**src/rtl/dafx_amplitude_tracker.sv**
```systemverilog
// Signed ADC amplitude tracker: min/max since last clear, min/max per fixed
// sample window, and a sticky clip interrupt on a programmable magnitude.
module dafx_amplitude_tracker #(
  parameter int AUDIO_WIDTH_P   = 24,
  parameter int WINDOW_LENGTH_P = 48000,
  parameter int WIN_CNT_WIDTH_P = $clog2(WINDOW_LENGTH_P)
) (
  input  logic                     clk,
  input  logic                     rst,
  input  logic                     x_valid,
  output logic                     x_ready,
  input  logic [AUDIO_WIDTH_P-1:0] x_data,
  input  logic                     cmd_clear_amplitude,
  input  logic                     cmd_clear_irq,
  input  logic [AUDIO_WIDTH_P-1:0] cr_clip_threshold,
  output logic [AUDIO_WIDTH_P-1:0] sr_min_amplitude,
  output logic [AUDIO_WIDTH_P-1:0] sr_max_amplitude,
  output logic [AUDIO_WIDTH_P-1:0] sr_win_min_amplitude,
  output logic [AUDIO_WIDTH_P-1:0] sr_win_max_amplitude,
  output logic                     win_done,
  output logic                     irq_clip,
  output logic                     fsm_state
);

  // Handshake: a sample transfers on any cycle where x_valid && x_ready.
  // x_ready is registered, held at 1 out of reset, and never deasserts.

  localparam int W = AUDIO_WIDTH_P;
  localparam logic [WIN_CNT_WIDTH_P-1:0] WIN_LAST = WIN_CNT_WIDTH_P'(WINDOW_LENGTH_P - 1);

  typedef enum logic {ST_EMPTY = 1'b0, ST_TRACK = 1'b1} state_t;

  state_t                     state_q;
  logic [WIN_CNT_WIDTH_P-1:0] win_cnt;
  logic signed [W-1:0]        min_q, max_q;
  logic signed [W-1:0]        win_min, win_max;
  logic signed [W-1:0]        win_min_pub, win_max_pub;

  logic                       accept;
  logic signed [W-1:0]        sample;
  logic                       seed;
  logic                       win_seed;
  logic                       win_last;
  logic [WIN_CNT_WIDTH_P-1:0] win_cnt_base;
  logic signed [W-1:0]        win_min_next, win_max_next;
  logic [W:0]                 mag;
  logic                       clip_hit;

  assign accept = x_valid && x_ready;
  assign sample = x_data;

  // A clear in the same cycle as an accept restarts tracking with that sample.
  assign seed         = cmd_clear_amplitude || (state_q == ST_EMPTY);
  assign win_seed     = cmd_clear_amplitude || (win_cnt == '0);
  assign win_last     = !cmd_clear_amplitude && (win_cnt == WIN_LAST);
  assign win_cnt_base = cmd_clear_amplitude ? '0 : win_cnt;

  assign win_min_next = win_seed ? sample : ((sample < win_min) ? sample : win_min);
  assign win_max_next = win_seed ? sample : ((sample > win_max) ? sample : win_max);

  // One extra bit so the most negative sample has a representable magnitude.
  assign mag      = x_data[W-1] ? ({1'b0, ~x_data} + (W+1)'(1)) : {1'b0, x_data};
  assign clip_hit = accept && (cr_clip_threshold != '0) && (mag >= {1'b0, cr_clip_threshold});

  always_ff @(posedge clk) begin
    if (rst) begin
      x_ready     <= 1'b1;
      state_q     <= ST_EMPTY;
      win_cnt     <= '0;
      min_q       <= '0;
      max_q       <= '0;
      win_min     <= '0;
      win_max     <= '0;
      win_min_pub <= '0;
      win_max_pub <= '0;
      win_done    <= 1'b0;
      irq_clip    <= 1'b0;
    end else begin
      x_ready  <= 1'b1;
      win_done <= 1'b0;

      if (cmd_clear_amplitude) begin
        min_q   <= '0;
        max_q   <= '0;
        state_q <= ST_EMPTY;
        win_cnt <= '0;
      end

      if (accept) begin
        if (seed) begin
          min_q <= sample;
          max_q <= sample;
        end else begin
          if (sample < min_q) min_q <= sample;
          if (sample > max_q) max_q <= sample;
        end
        state_q <= ST_TRACK;

        win_min <= win_min_next;
        win_max <= win_max_next;
        if (win_last) begin
          win_min_pub <= win_min_next;
          win_max_pub <= win_max_next;
          win_done    <= 1'b1;
          win_cnt     <= '0;
        end else begin
          win_cnt <= win_cnt_base + WIN_CNT_WIDTH_P'(1);
        end
      end

      // Set has priority over a coincident clear.
      if (clip_hit) begin
        irq_clip <= 1'b1;
      end else if (cmd_clear_irq) begin
        irq_clip <= 1'b0;
      end
    end
  end

  assign sr_min_amplitude     = min_q;
  assign sr_max_amplitude     = max_q;
  assign sr_win_min_amplitude = win_min_pub;
  assign sr_win_max_amplitude = win_max_pub;
  assign fsm_state            = state_q;

endmodule
```
**config.mk**
```make
export PLATFORM = ihp-sg13g2
export DESIGN_NAME = dafx_amplitude_tracker
export DESIGN_NICKNAME = d
export VERILOG_FILES = /design/src/rtl/dafx_amplitude_tracker.sv
export SDC_FILE = /design/constraint.sdc
export NUM_CORES = 1
export LEC_CHECK = 0
export ABC_AREA = 1
export ABC_CLOCK_PERIOD_IN_PS = 2250
export BUFFER_PORTS_ARGS = -buffer_cell sg13g2_buf_2
export CAP_MARGIN = 25
export CORE_ASPECT_RATIO = 0.7
export CORE_MARGIN = 24
export CORE_UTILIZATION = 59
export DETAILED_ROUTE_END_ITERATION = 8
export PLACE_DENSITY = 0.83
export SETUP_SLACK_MARGIN = 0.2
export SYNTH_ARGS = -nofsm -noshare
export SYNTH_HDL_FRONTEND = slang
export SYNTH_SLANG_ARGS = --single-unit
```
**constraint.sdc**
```tcl
create_clock -name clk -period 2.25 [get_ports clk]
set_input_delay 0.225 -clock clk [delete_from_list [all_inputs] [get_ports clk]]
set_output_delay 0.225 -clock clk [all_outputs]
set_load 0.1 [all_outputs]
```
**After elaboration in Yosys (flattened, before gate mapping)**

Index checks and enable logic that the tools add are counted.
W data, S select, Z words.

- Word-level logic and storage cells: 54
- Output and inout bits: 100
- Bits in writable memories: 0
- Flip-flop bits (word level): 163
- Bits in latches: 0
- Bits in read-only memories: 0
- Memories kept: 0
- Bits of input ports: 53

- Div/mod/pow operators: 0
- Shift operators: 0
- Add/sub/neg operators: 2
- Reduce and logical (&&, ||, !) cells: 12
- Bitwise logic cells: 3
- Multiply operators: 0
- $lt $le $gt $ge: 5
- Equal/unequal tests: 1
- Muxes and demuxes: 21

Operators with widths:

| operator | count |
|---|---|
| $mux W24 | 12 |
| $gt A24 B24 Y1 | 2 |
| $lt A24 B24 Y1 | 2 |
| $mux W16 | 3 |
| $add A24 B1 Y25 const B | 1 |
| $ge A25 B24 Y1 | 1 |
| $mux W25 | 1 |
| $not A24 Y24 | 1 |
| $reduce_bool A24 Y1 | 1 |
| $add A16 B1 Y16 const B | 1 |
| $eq A16 B16 Y1 const B | 1 |
| $logic_not A16 Y1 | 1 |
| $mux W1 | 5 |
| $reduce_bool A2 Y1 | 2 |
| $logic_and A1 B1 Y1 | 3 |
| $logic_or A1 B1 Y1 | 2 |
| $not A1 Y1 | 2 |
| $reduce_and A2 Y1 | 1 |
| $reduce_or A2 Y1 | 1 |
| $logic_not A1 Y1 | 1 |

**Longest topological paths before layout**

Gate-level depths: netlist (run 1).

- Depth after elaboration: 6
- Depth in mapped cells: 28
- Mapped depth without buffers: 26

**Least setup slack after synthesis (run 1)**

No wires, ideal clock.

- Kind: input to register
- Start point: input x_data[1]
- End point: register irq_clip
- Buffers on the path: 1
- Data arrival time: 1.958 ns
- Stages on the path: 16
- Data required time: 2.126 ns
- Setup time: 0.124 ns
- Slack: 0.168 ns
- Path through: buf_16 > nor2_2 > nand4_1 > nor3_2 > nand4_1 > nor3_2 > nand4_1 > nor2_2 > nand4_1 > o21ai_1 > nand3_1 > nor2_2 > nand2_2 > nand2_2 > nand2_2 > a21oi_2

- Longest elaborated chain between the ends: 6
- Elaborated cells between the ends (all ways): 7
- Those cells by class: add/sub: 1; order compare: 1; mux: 2; bitwise: 1; reduce/logical: 2

Ends and longest elaborated chain:

| element | line | source |
|---|---|---|
| from (decl) | 12 | `input logic [AUDIO_WIDTH_P-1:0] x_data,` |
| $not A24 Y24 | 62 | `assign mag = x_data[W-1] ? ({1'b0, ~x_data} + (W+1)'(1)) : {1'b0, x_data};` |
| $add A24 B1 Y25 | 62 |  |
| $mux W25 (*) | 62 |  |
| $ge A25 B24 Y1 (*) | 63 | `assign clip_hit = accept && (cr_clip_threshold != '0) && (mag >= {1'b0, cr_clip_threshold});` |
| $logic_and A1 B1 Y1 (*) | 63 |  |
| $mux W1 or $reduce_bool A2 Y1 (tied branches) | -- |  |
| to (signal assigned) | 77 | `irq_clip <= 1'b0;` |
| to (signal assigned) | 113 | `irq_clip <= 1'b1;` |
| to (signal assigned) | 115 | `irq_clip <= 1'b0;` |
| to (decl) | 21 | `output logic irq_clip,` |

Mark *: on every way between the ends. The rest lies on a longest branch, timed or not.
A chain may end at the register's enable or synchronous reset.

**Final worst setup path (run 1)**

- Start point: input x_data[0]
- End point: register irq_clip

The elaborated chain is that of the path after synthesis.

==> results of run 1 <==
[layout make-up]
class	count	area share, %
timing repair buffer	310	11.7
multi-input combinational	980	38.0
clock inverter	3	0.0720
sequential	163	35.2
inverter	135	3.26
tie	164	5.24
clock buffer	49	6.63
[what timing repair did]
action,CTS,global route
hold endpoints to repair,2,0
setup buffers,0,5
gates resized for setup,1,10
setup endpoints to repair,1,29
hold buffers,1,0
pin swaps,0,5
[how the worst max path moves through the flow]
stage / end / startpoint / slack, ns / cells after the start
final: irq_clip / x_data[0] / 0.26 / 22
after detailed placement: win_cnt[14] / x_valid / 0.03 / 17
after CTS: sr_max_amplitude[22] / sr_max_amplitude[0] / 0.29 / 17
after floorplan: irq_clip / x_data[1] / 0.17 / 16
after global placement: win_max[19] / x_data[2] / 0.09 / 19
after global routing: irq_clip / x_data[1] / 0.16 / 22
[registers in the layout (all words and copies together) (netlist names)]
| name | flops |
|---|---|
| sr_max_amplitude | 24 |
| win_done | 1 |
| win_cnt | 16 |
| sr_min_amplitude | 24 |
| win_min | 24 |
| sr_win_max_amplitude | 24 |
| win_max | 24 |
| sr_win_min_amplitude | 24 |
| fsm_state | 1 |
| irq_clip | 1 |
[through the flow]
step | hold WS (ns) | total power [uW] | cells
after floorplan | 0.294 | 4830 | 1538
after global routing | 0.0332 | 8460 | 1804
final | 0.0450 | 8250 | 1804
after CTS | 0.0176 | 8210 | 1799
after global placement | 0.279 | 5100 | 1746
after detailed placement | 0.282 | 5130 | 1746
[cell families after synthesis]
group                  after synthesis  share of synthesized area [%]
XOR/XNOR                            16                           1.28
other                                1                         0.0401
AO/OA/AOI/OAI                      404                           21.0
flip-flops                         163                           44.2
AND/OR/NAND/NOR                    560                           25.2
buffers and inverters              231                           8.31
[routing by layer]
layer,routed length (um),global-route usage [%]
Metal2,22500,29.2
Metal3,22300,21.3
Metal4,3800,0.898
Metal5,772,0.257
[Yosys cell counts (2+ instances only)]
master	n	share of area, %
buf_1	90	3.6
nor3_2	2	0.18
or2_1	3	0.15
nand2b_1	15	0.75
nor2b_1	11	0.55
a22oi_1	61	3.7
nand3_1	64	3.2
a21o_1	2	0.14
nand2_2	4	0.24
nor4_1	24	1.4
buf_2	3	0.15
nand4_1	23	1.4
and4_1	2	0.16
and2_1	5	0.25
nand3b_1	2	0.14
o21ai_1	203	10
nor2_1	131	5.3
a21oi_1	135	6.8
nor3_1	39	2.0
xnor2_1	15	1.2
a221oi_1	2	0.16
nor2_2	3	0.18
dfrbpq_1	163	44
inv_2	2	0.080
inv_1	133	4.0
nand2_1	231	9.3
[where the power goes]
group / internal (uW) / total, uW / switching (uW)
Clock: 2110 / 3110 / 1000
Sequential: 4060 / 4150 / 86.8
Combinational: 272 / 989 / 717
[worst max-delay path, cell delays in order]
cell      delay (ns)
buf_2           0.07
nor2_2          0.07
nand4_1         0.10
buf_2           0.14
nor3_2          0.11
nand4_1         0.16
nor3_2          0.17
nand3_1         0.14
nor2_1          0.17
nand2_1         0.11
nand2_1         0.09
xnor2_1         0.10
nand2_1         0.08
nand2b_1        0.08
nand2_1         0.06
nor2_1          0.07
nor2b_1         0.05
nand2_1         0.06
nand2_2         0.06
nand2_2         0.04
nand2_2         0.05
a21oi_2         0.06
==> flow_metrics.py, run 1 <==
metrics = {
    "timing": {
        "slew-limit-headroom_pct": 87.9,
        "maxClockFrequency_mhz": 503,
        "tightest_slew_ns": 0.304,
        "fanout_violations": 1,
        "fin_setup_tns_ns": 0,
        "hold_viol": 0,
        "rsz0062_at_grt": "no",
        "finalSetupViolCount": 0,
        "period_minus_slack_ns": 1.99,
        "fin_crit_sh_pct": 88.4,
        "maxSlewViolCount": 0,
        "setup_slack_ns": 0.262,
        "skew_ns": 0.00759,
    },
    "min_path": {
        "min_path_cells": 2,
        "hold_end": "win_cnt[1]",
        "min_path_type": "in2reg",
        "hold_start": "cmd_clear_amplitude",
    },
    "critical_path": {
        "reg2reg_from": "win_min[1]",
        "critPathMaxFanout": 4,
        "cp.required_ns": 2.50,
        "rr_endpoint": "win_min[19]",
        "cp_data_arrival_time_ns": 2.24,
        "r2r_slack_ns": 0.33,
        "rr_worst_depth": 18,
        "path_class": "in2reg",
        "end_kind": "register",
        "cp-start-kind": "primary input",
    },
    "logic_synthesis": {
        "ys_seq_area_share_pct": 44.2,
        "avgSynthCellArea_sq_um": 13.2,
        "synthesis.area_sq_um": 18100,
        "synthFlopType": "dfrbpq_1",
        "ys_types": 33,
        "synth_cells": 1375,
        "synth-seq-cells": 163,
        "ys_warn_count": 1,
    },
    "detailed_routing": {
        "drt_iter0_markers": 925,
        "drtPass1Iterations": 5,
        "drc_errors": 0,
        "vias": 11200,
        "route.detailed.wl_per_inst_um": 27.3,
        "avgViaCountPerCell": 6.22,
        "antenna_left": 0,
        "wl_um": 49300,
    },
    "clocking": {
        "cts_max_path_buffers": 3,
        "clk_pin_slew_ns": 0.03,
        "clock-root-buffer": "buf_8",
        "numClockSinks": 163,
        "htree_num_levels": 5,
        "clock_latency_ns": 0.38,
        "numCtsBuffers": 49,
        "cts_tree": "done",
    },
    "grt": {
        "grt_max_degree": 17,
        "grt_pass1_vias": 10700,
        "overflow": 0,
        "antenna_found_initial": 0,
        "grt_usage_pct": 12.7,
        "grt_first_pass_wirelength_um": 74100,
    },
    "place": {
        "routabilityCongestion": 0.551,
        "dp_hpwl_um": 38800,
        "post_dp_cell_area_sq_um": 21100,
        "dp_slack_ns": 0.0259,
        "io_buffer_count": 151,
    },
    "finish": {
        "multi_input_area_sq_um": 8610,
        "finish.utilization_pct": 75.7,
        "final_layout_size_suffix_gt1_share_pct": 13.6,
        "layout.nets": 1856,
        "syn_to_final_growth_pct": 25.5,
        "mostFrequentLayoutCells": "230 x nand2_1, 203 x o21ai_1, 171 x buf_2",
        "final_area_sq_um": 22700,
        "fillers": 1443,
        "diodes": 0,
        "layout_commonest_cell": "nand2_1",
        "seq_area_sq_um": 7990,
    },
    "status": {
        "failed_checks": "fanout limit",
        "status": "complete, but fails checks",
    },
    "floorplanning": {
        "ios": 153,
        "rows": 38,
        "dieWidth_um": 257,
        "n_tap_cell": 0,
        "die_h_um": 194,
        "start_util_pct": 60.3,
        "dieArea_sq_um": 50000,
        "core_area_sq_um": 30000,
    },
    "power_and_ir_drop": {
        "vdd_drop_max_uv": 6670,
        "power-per-cell-area_nw_per_um2": 364,
        "p_leak_uw": 0.583,
    },
    "flow_run": {
        "max_cap_violations": 0,
    },
}
No activity file was read; power rests on OpenSTA's default activity.
==> inputs of run 2 (changes only) <==
- SETUP_SLACK_MARGIN: 0.2 -> 0.4
==> run 2 against run 1 <==
  * The run still ends with fanout limit unresolved
  * Sequential share of layout area down 1.4 points
  * Flip-flop and latch count unchanged
  * Clock-buffer cell count up 2
  * Non-clock buffer count up 21
  * Largest cell class unchanged
  * Largest power group unchanged
  * Combinational power up 9%
  * Hold slack worse by 0.0044 ns
==> flow_metrics.py, run 2 (synthesis gave the netlist of run 1 again) <==
metrics = {
    "status": {
        "status": "complete, but fails checks",
        "failed_checks": "fanout limit",
    },
    "critical_path": {
        "slowest_delay_ns": 0.20,
        "cp.required_ns": 2.50,
        "critPathMaxFanout": 7,
        "slowest_stage": "dfrbpq_2",
        "end_kind": "register",
        "cp-start-kind": "register",
        "crit_chain": "inv_1 > a22oi_1 > nand3_1 > nor2_1 > nand4_1 > a21o_1 > o21ai_1 > nand2b_1 > a21oi_2 > o21ai_1 > nand2_1 > buf_8 > buf_1 > buf_8 > nand2_1 > o21ai_1 > a21oi_1",
        "path_class": "reg2reg",
        "worst_path_most_repeated_cell": "o21ai_1",
        "cp_data_arrival_time_ns": 2.19,
        "r2r_slack_ns": 0.31,
    },
    "floorplanning": {
        "dieWidth_um": 257,
        "dieArea_sq_um": 50000,
        "die_h_um": 194,
        "core_area_sq_um": 30000,
        "start_util_pct": 60.3,
        "ios": 153,
        "rows": 38,
        "n_tap_cell": 0,
    },
    "detailed_routing": {
        "dr_wl_metal4_um": 3700,
        "drt_iter0_markers": 880,
        "drc_errors": 0,
        "antenna_left": 0,
        "route.detailed.wl_per_inst_um": 27.9,
        "dr_wl_metal3_um": 23100,
        "drt-metal2-wl_um": 23700,
        "avgViaCountPerCell": 6.16,
        "vias": 11300,
        "drtPass1Iterations": 5,
        "wl_um": 50900,
    },
    "timing": {
        "maxSlewViolCount": 0,
        "slew-limit-headroom_pct": 87.0,
        "fin_crit_sh_pct": 86.3,
        "fin_setup_tns_ns": 0,
        "period_minus_slack_ns": 1.94,
        "fanout_violations": 1,
        "hold_viol": 0,
        "tightest_slew_ns": 0.325,
        "finalSetupViolCount": 0,
        "skew_ns": 0.0156,
        "maxClockFrequency_mhz": 515,
        "hold_ws_ns": 0.0406,
        "rsz0062_at_grt": "yes",
    },
    "clocking": {
        "clk_pin_slew_ns": 0.03,
        "numCtsBuffers": 49,
        "numClockSinks": 163,
        "cts_hold_buf": 0,
        "cts_max_path_buffers": 3,
        "cts_tree": "done",
        "clock_latency_ns": 0.38,
        "htree_num_levels": 5,
        "clock-root-buffer": "buf_8",
    },
    "finish": {
        "diodes": 0,
        "layout.nets": 1877,
        "final_layout_size_suffix_gt1_share_pct": 17.7,
        "mostFrequentLayoutCells": "204 x nand2_1, 203 x o21ai_1, 165 x buf_2",
        "layout_commonest_cell": "nand2_1",
        "syn_to_final_growth_pct": 31.1,
    },
    "min_path": {
        "min_path_type": "in2reg",
    },
    "place": {
        "routabilityCongestion": 0.556,
        "io_buffer_count": 151,
        "dp_hpwl_um": 38800,
    },
    "grt": {
        "grt_max_degree": 17,
        "grt_first_pass_wirelength_um": 74300,
        "antenna_found_initial": 0,
        "overflow": 0,
        "grt_pass1_vias": 10800,
        "grt_usage_pct": 12.8,
    },
    "power_and_ir_drop": {
        "power-per-cell-area_nw_per_um2": 353,
        "vdd_drop_max_uv": 5850,
        "p_leak_uw": 0.555,
    },
    "flow_run": {
        "max_cap_violations": 0,
    },
}
==> run 2: layer usage <==
layer | share of wire (%) | global-route usage [%]
Metal2 | 47 | 28.8
Metal3 | 45 | 22.2
Metal4 | 7.3 | 0.736
Metal5 | 0.73 | 0.111
==> run 2: timing repair <==
| action | 4_1_cts | 5_1_grt |
|---|---|---|
| pin swaps | 6 | 46 |
| gates resized for setup | 18 | 101 |
| setup buffers | 3 | 29 |
| endpoints found under the hold margin | 0 | 0 |
| endpoints found under the setup margin | 40 | 142 |
==> run 2: layout make-up <==
| cell class | count | area (sq um) |
|---|---|---|
| multi-input cells | 980 | 8770 |
| flip-flops and latches | 163 | 8010 |
| fillers | 1306 | 6290 |
| repair buffers | 331 | 3440 |
| clock buffers | 51 | 1520 |
| tie cells | 164 | 1190 |
| inverters | 135 | 760 |
| clock inverters | 3 | 16.3 |
==> run 2: through the flow <==
| step | util [%] | area, sq um | worst slack (ns) | std cells | total power [uW] |
|---|---|---|---|---|---|
| 2_1_floorplan | - | 19300 | 0.168 | 1538 | 4830 |
| 3_3_place_gp | 70.4 | 21100 | 0.0515 | 1741 | 5110 |
| 3_5_place_dp | 70.4 | 21100 | 0.0208 | 1741 | 5140 |
| 4_1_cts | 75.9 | 22800 | 0.389 | 1798 | 8250 |
| 5_1_grt | 79.0 | 23700 | 0.120 | 1827 | 8590 |
| 6_report | 79.0 | 23700 | 0.308 | 1827 | 8370 |
==> run 2: critical path, delay by kind of cell (launching register included) <==
kind,cells,cell delay (ns)
flip-flops,1,0.20
AND/OR/NAND/NOR,6,0.59
buffers and inverters,4,0.32
AO/OA/AOI/OAI,7,0.71
==> run 2: path summary, 6_finish.rpt <==
| kind | from | to | cells past startpoint |
|---|---|---|---|
| setup / recovery | win_max[13] | win_max[15] | 17 |
| hold / removal | rst | sr_max_amplitude[20] | 2 |
| setup reg to reg | win_max[13] | win_max[15] | 17 |
| hold reg to reg | sr_win_min_amplitude[11] | sr_win_min_amplitude[11] | 2 |
==> run 2: power breakdown <==
group / total (uW) / switching, uW / internal [uW]
combinational: 1080 / 746 / 339
sequential: 4160 / 89.7 / 4070
clock: 3130 / 1000 / 2120
total: 8370 / 1840 / 6530
==> inputs of run 3 (changes only) <==
- ABC_CLOCK_PERIOD_IN_PS: 2250 -> 1700
- CORE_UTILIZATION: 59 -> 53
- PLACE_DENSITY: 0.83 -> 0.79
- clock period: 2.25 -> 1.7 ns (I/O delays scaled with it)
==> run 3 against run 2 <==
  * The flow finishes with violations (fanout limit, setup timing)
  * Hold slack got worse by 0.0047 ns
  * Cell area up 17%
  * Core utilization rose by 4.1 points
  * Via count is 24% higher
  * Sequential share of layout area decreased by 4.8 points
  * Flip-flop and latch count is the same
  * Wire length grew 34%
  * Non-clock buffer count rose by 249
  * Cell count grew 14%
  * Highest routed layer unchanged
==> flow_metrics.py, run 3 (synthesis gave the netlist of run 1 again) <==
metrics = {
    "status": {
        "status": "complete, but fails checks",
        "failed_checks": "fanout limit, setup timing",
    },
    "clocking": {
        "clk_pin_slew_ns": 0.03,
        "cts_tree": "done",
        "htree_num_levels": 5,
        "numCtsBuffers": 49,
        "clock-root-buffer": "buf_8",
        "cts_max_path_buffers": 3,
        "clock_latency_ns": 0.39,
        "numClockSinks": 163,
    },
    "finish": {
        "final_layout_size_suffix_gt1_share_pct": 28.0,
        "mostFrequentLayoutCells": "270 x buf_1, 216 x buf_2, 203 x o21ai_1",
        "final_cells": 2077,
        "fillers": 1147,
        "final_area_sq_um": 27700,
        "layout_commonest_cell": "buf_1",
        "syn_to_final_growth_pct": 53.1,
        "layout.nets": 2126,
        "diodes": 0,
    },
    "detailed_routing": {
        "wl_um": 68100,
        "drc_errors": 0,
        "avgViaCountPerCell": 6.71,
        "route.detailed.wl_per_inst_um": 32.8,
        "vias": 13900,
        "dr_wl_metal4_um": 11100,
        "dr_wl_metal3_um": 27500,
        "drtPass1Iterations": 5,
        "drt_iter0_markers": 1711,
        "drt-metal2-wl_um": 28400,
        "antenna_left": 0,
    },
    "floorplanning": {
        "dieArea_sq_um": 54400,
        "rows": 40,
        "die_h_um": 203,
        "core_area_sq_um": 33300,
        "dieWidth_um": 269,
        "start_util_pct": 54.3,
        "n_tap_cell": 0,
        "ios": 153,
    },
    "min_path": {
        "hold_start": "x_valid",
        "min_path_cells": 3,
        "min_path_type": "in2reg",
    },
    "critical_path": {
        "startpoint": "sr_min_amplitude[2]",
        "path_class": "reg2reg",
        "slowest_stage": "dfrbpq_2",
        "crit_chain": "buf_2 > a22oi_1 > o21ai_1 > a22oi_1 > o21ai_1 > o21ai_1 > o21ai_1 > nand2_1 > nand4_1 > o21ai_1 > nand2_1 > nand2_1 > nand2_2 > nand2_2 > nand2_2 > nand2_2 > buf_8 > buf_16 > nand3_1 > a21oi_1",
        "cp.required_ns": 1.94,
        "cp-start-kind": "register",
        "cpLargestDelayFamily": "compound AO/OA/AOI/OAI gates",
        "worst-path-stages": 20,
        "rr_worst_depth": 20,
        "reg2reg_from": "sr_min_amplitude[2]",
        "end_kind": "register",
        "critPathMaxFanout": 8,
        "worst-path-buf-inv": 3,
        "slowest_delay_ns": 0.19,
        "cp_data_arrival_time_ns": 2.30,
        "r2r_slack_ns": -0.36,
        "worst_path_most_repeated_cell": "o21ai_1",
    },
    "grt": {
        "overflow": 0,
        "grt_first_pass_wirelength_um": 85500,
        "grt_max_degree": 17,
        "grt_pass1_vias": 11800,
        "grt_usage_pct": 13.5,
        "antenna_found_initial": 0,
    },
    "power_and_ir_drop": {
        "p_leak_uw": 0.625,
        "vdd_drop_max_uv": 11500,
        "power-per-cell-area_nw_per_um2": 420,
    },
    "place": {
        "dp_hpwl_um": 41000,
        "routabilityCongestion": 0.539,
        "io_buffer_count": 151,
        "placed_cells_incl_taps": 1891,
        "post_dp_cell_area_sq_um": 22800,
    },
    "timing": {
        "maxClockFrequency_mhz": 486,
        "hold_ws_ns": 0.0359,
        "rsz0062_at_grt": "yes",
        "finalSetupViolCount": 149,
        "slew-limit-headroom_pct": 89.2,
        "hold_viol": 0,
        "tightest_slew_ns": 0.272,
        "maxSlewViolCount": 0,
        "fin_crit_sh_pct": 121,
        "fin_setup_tns_ns": -28.48,
        "setup_slack_ns": -0.356,
        "skew_ns": 0.0161,
        "period_minus_slack_ns": 2.06,
        "fanout_violations": 1,
    },
    "flow_run": {
        "max_cap_violations": 0,
    },
}
-- run 3: changes by cell type in the layout (fill, tap and decap cells not counted), sizes merged --
cell | before | now
buf | 382 | 631
dlygate4sd3 | 0 | 1
-- run 3: power breakdown --
group          internal, uW  switching, uW
registers              5390            123
logic                   700           1210
clock network          2820           1400
total                  8900           2730
-- run 3: layout make-up --
| class | instances | area [sq um] | share of cell area, % |
|---|---|---|---|
| clock inverters | 3 | 16.3 | 0.0590 |
| clock buffers | 52 | 1530 | 5.51 |
| multi-input cells | 980 | 9360 | 33.8 |
| tie cells | 164 | 1190 | 4.30 |
| flip-flops and latches | 163 | 8020 | 29.0 |
| inverters | 135 | 844 | 3.05 |
| repair buffers | 580 | 6730 | 24.3 |
-- run 3: layer usage --
metal	GRT usage, %	up-vias	share of wire [%]
Metal1	-	6015	-
Metal2	32.2	6289	42
Metal3	21.6	1512	40
Metal4	1.01	122	16
Metal5	0.163	-	1.5
-- run 3: path summary, 6_finish.rpt --
| kind | end |
|---|---|
| min | fsm_state |
| max reg2reg | sr_min_amplitude[19] |
| min reg2reg | sr_win_min_amplitude[8] |
| max | sr_min_amplitude[19] |
-- run 3: timing repair --
action / 4_1_cts / 5_1_grt
hold buffers: 1 / 0
resized for setup: 132 / 156
endpoints found under the hold margin: 2 / 0
setup buffers: 98 / 32
pin swaps: 80 / 96
setup endpoints to repair: 148 / 157
-- run 3: stage by stage --
stage / worst slack, ns / util [%] / total power, uW
after floorplan: -0.327 / - / 6510
after global placement: -0.340 / 68.4 / 6920
after detailed placement: -0.396 / 68.5 / 6960
after CTS: -0.144 / 78.3 / 11200
after global routing: -0.450 / 83.1 / 11900
final: -0.356 / 83.1 / 11600
-- run 3: worst reg2reg max path, stage delays in order, from the launching register on --
cell and delay [ns]:
dfrbpq_2 0.19, buf_2 0.08, a22oi_1 0.11, o21ai_1 0.08, a22oi_1 0.13, o21ai_1 0.13
o21ai_1 0.12, o21ai_1 0.09, nand2_1 0.06, nand4_1 0.13, o21ai_1 0.07, nand2_1 0.07
nand2_1 0.06, nand2_2 0.05, nand2_2 0.04, nand2_2 0.06, nand2_2 0.06, buf_8 0.11
buf_16 0.08, nand3_1 0.11, a21oi_1 0.11
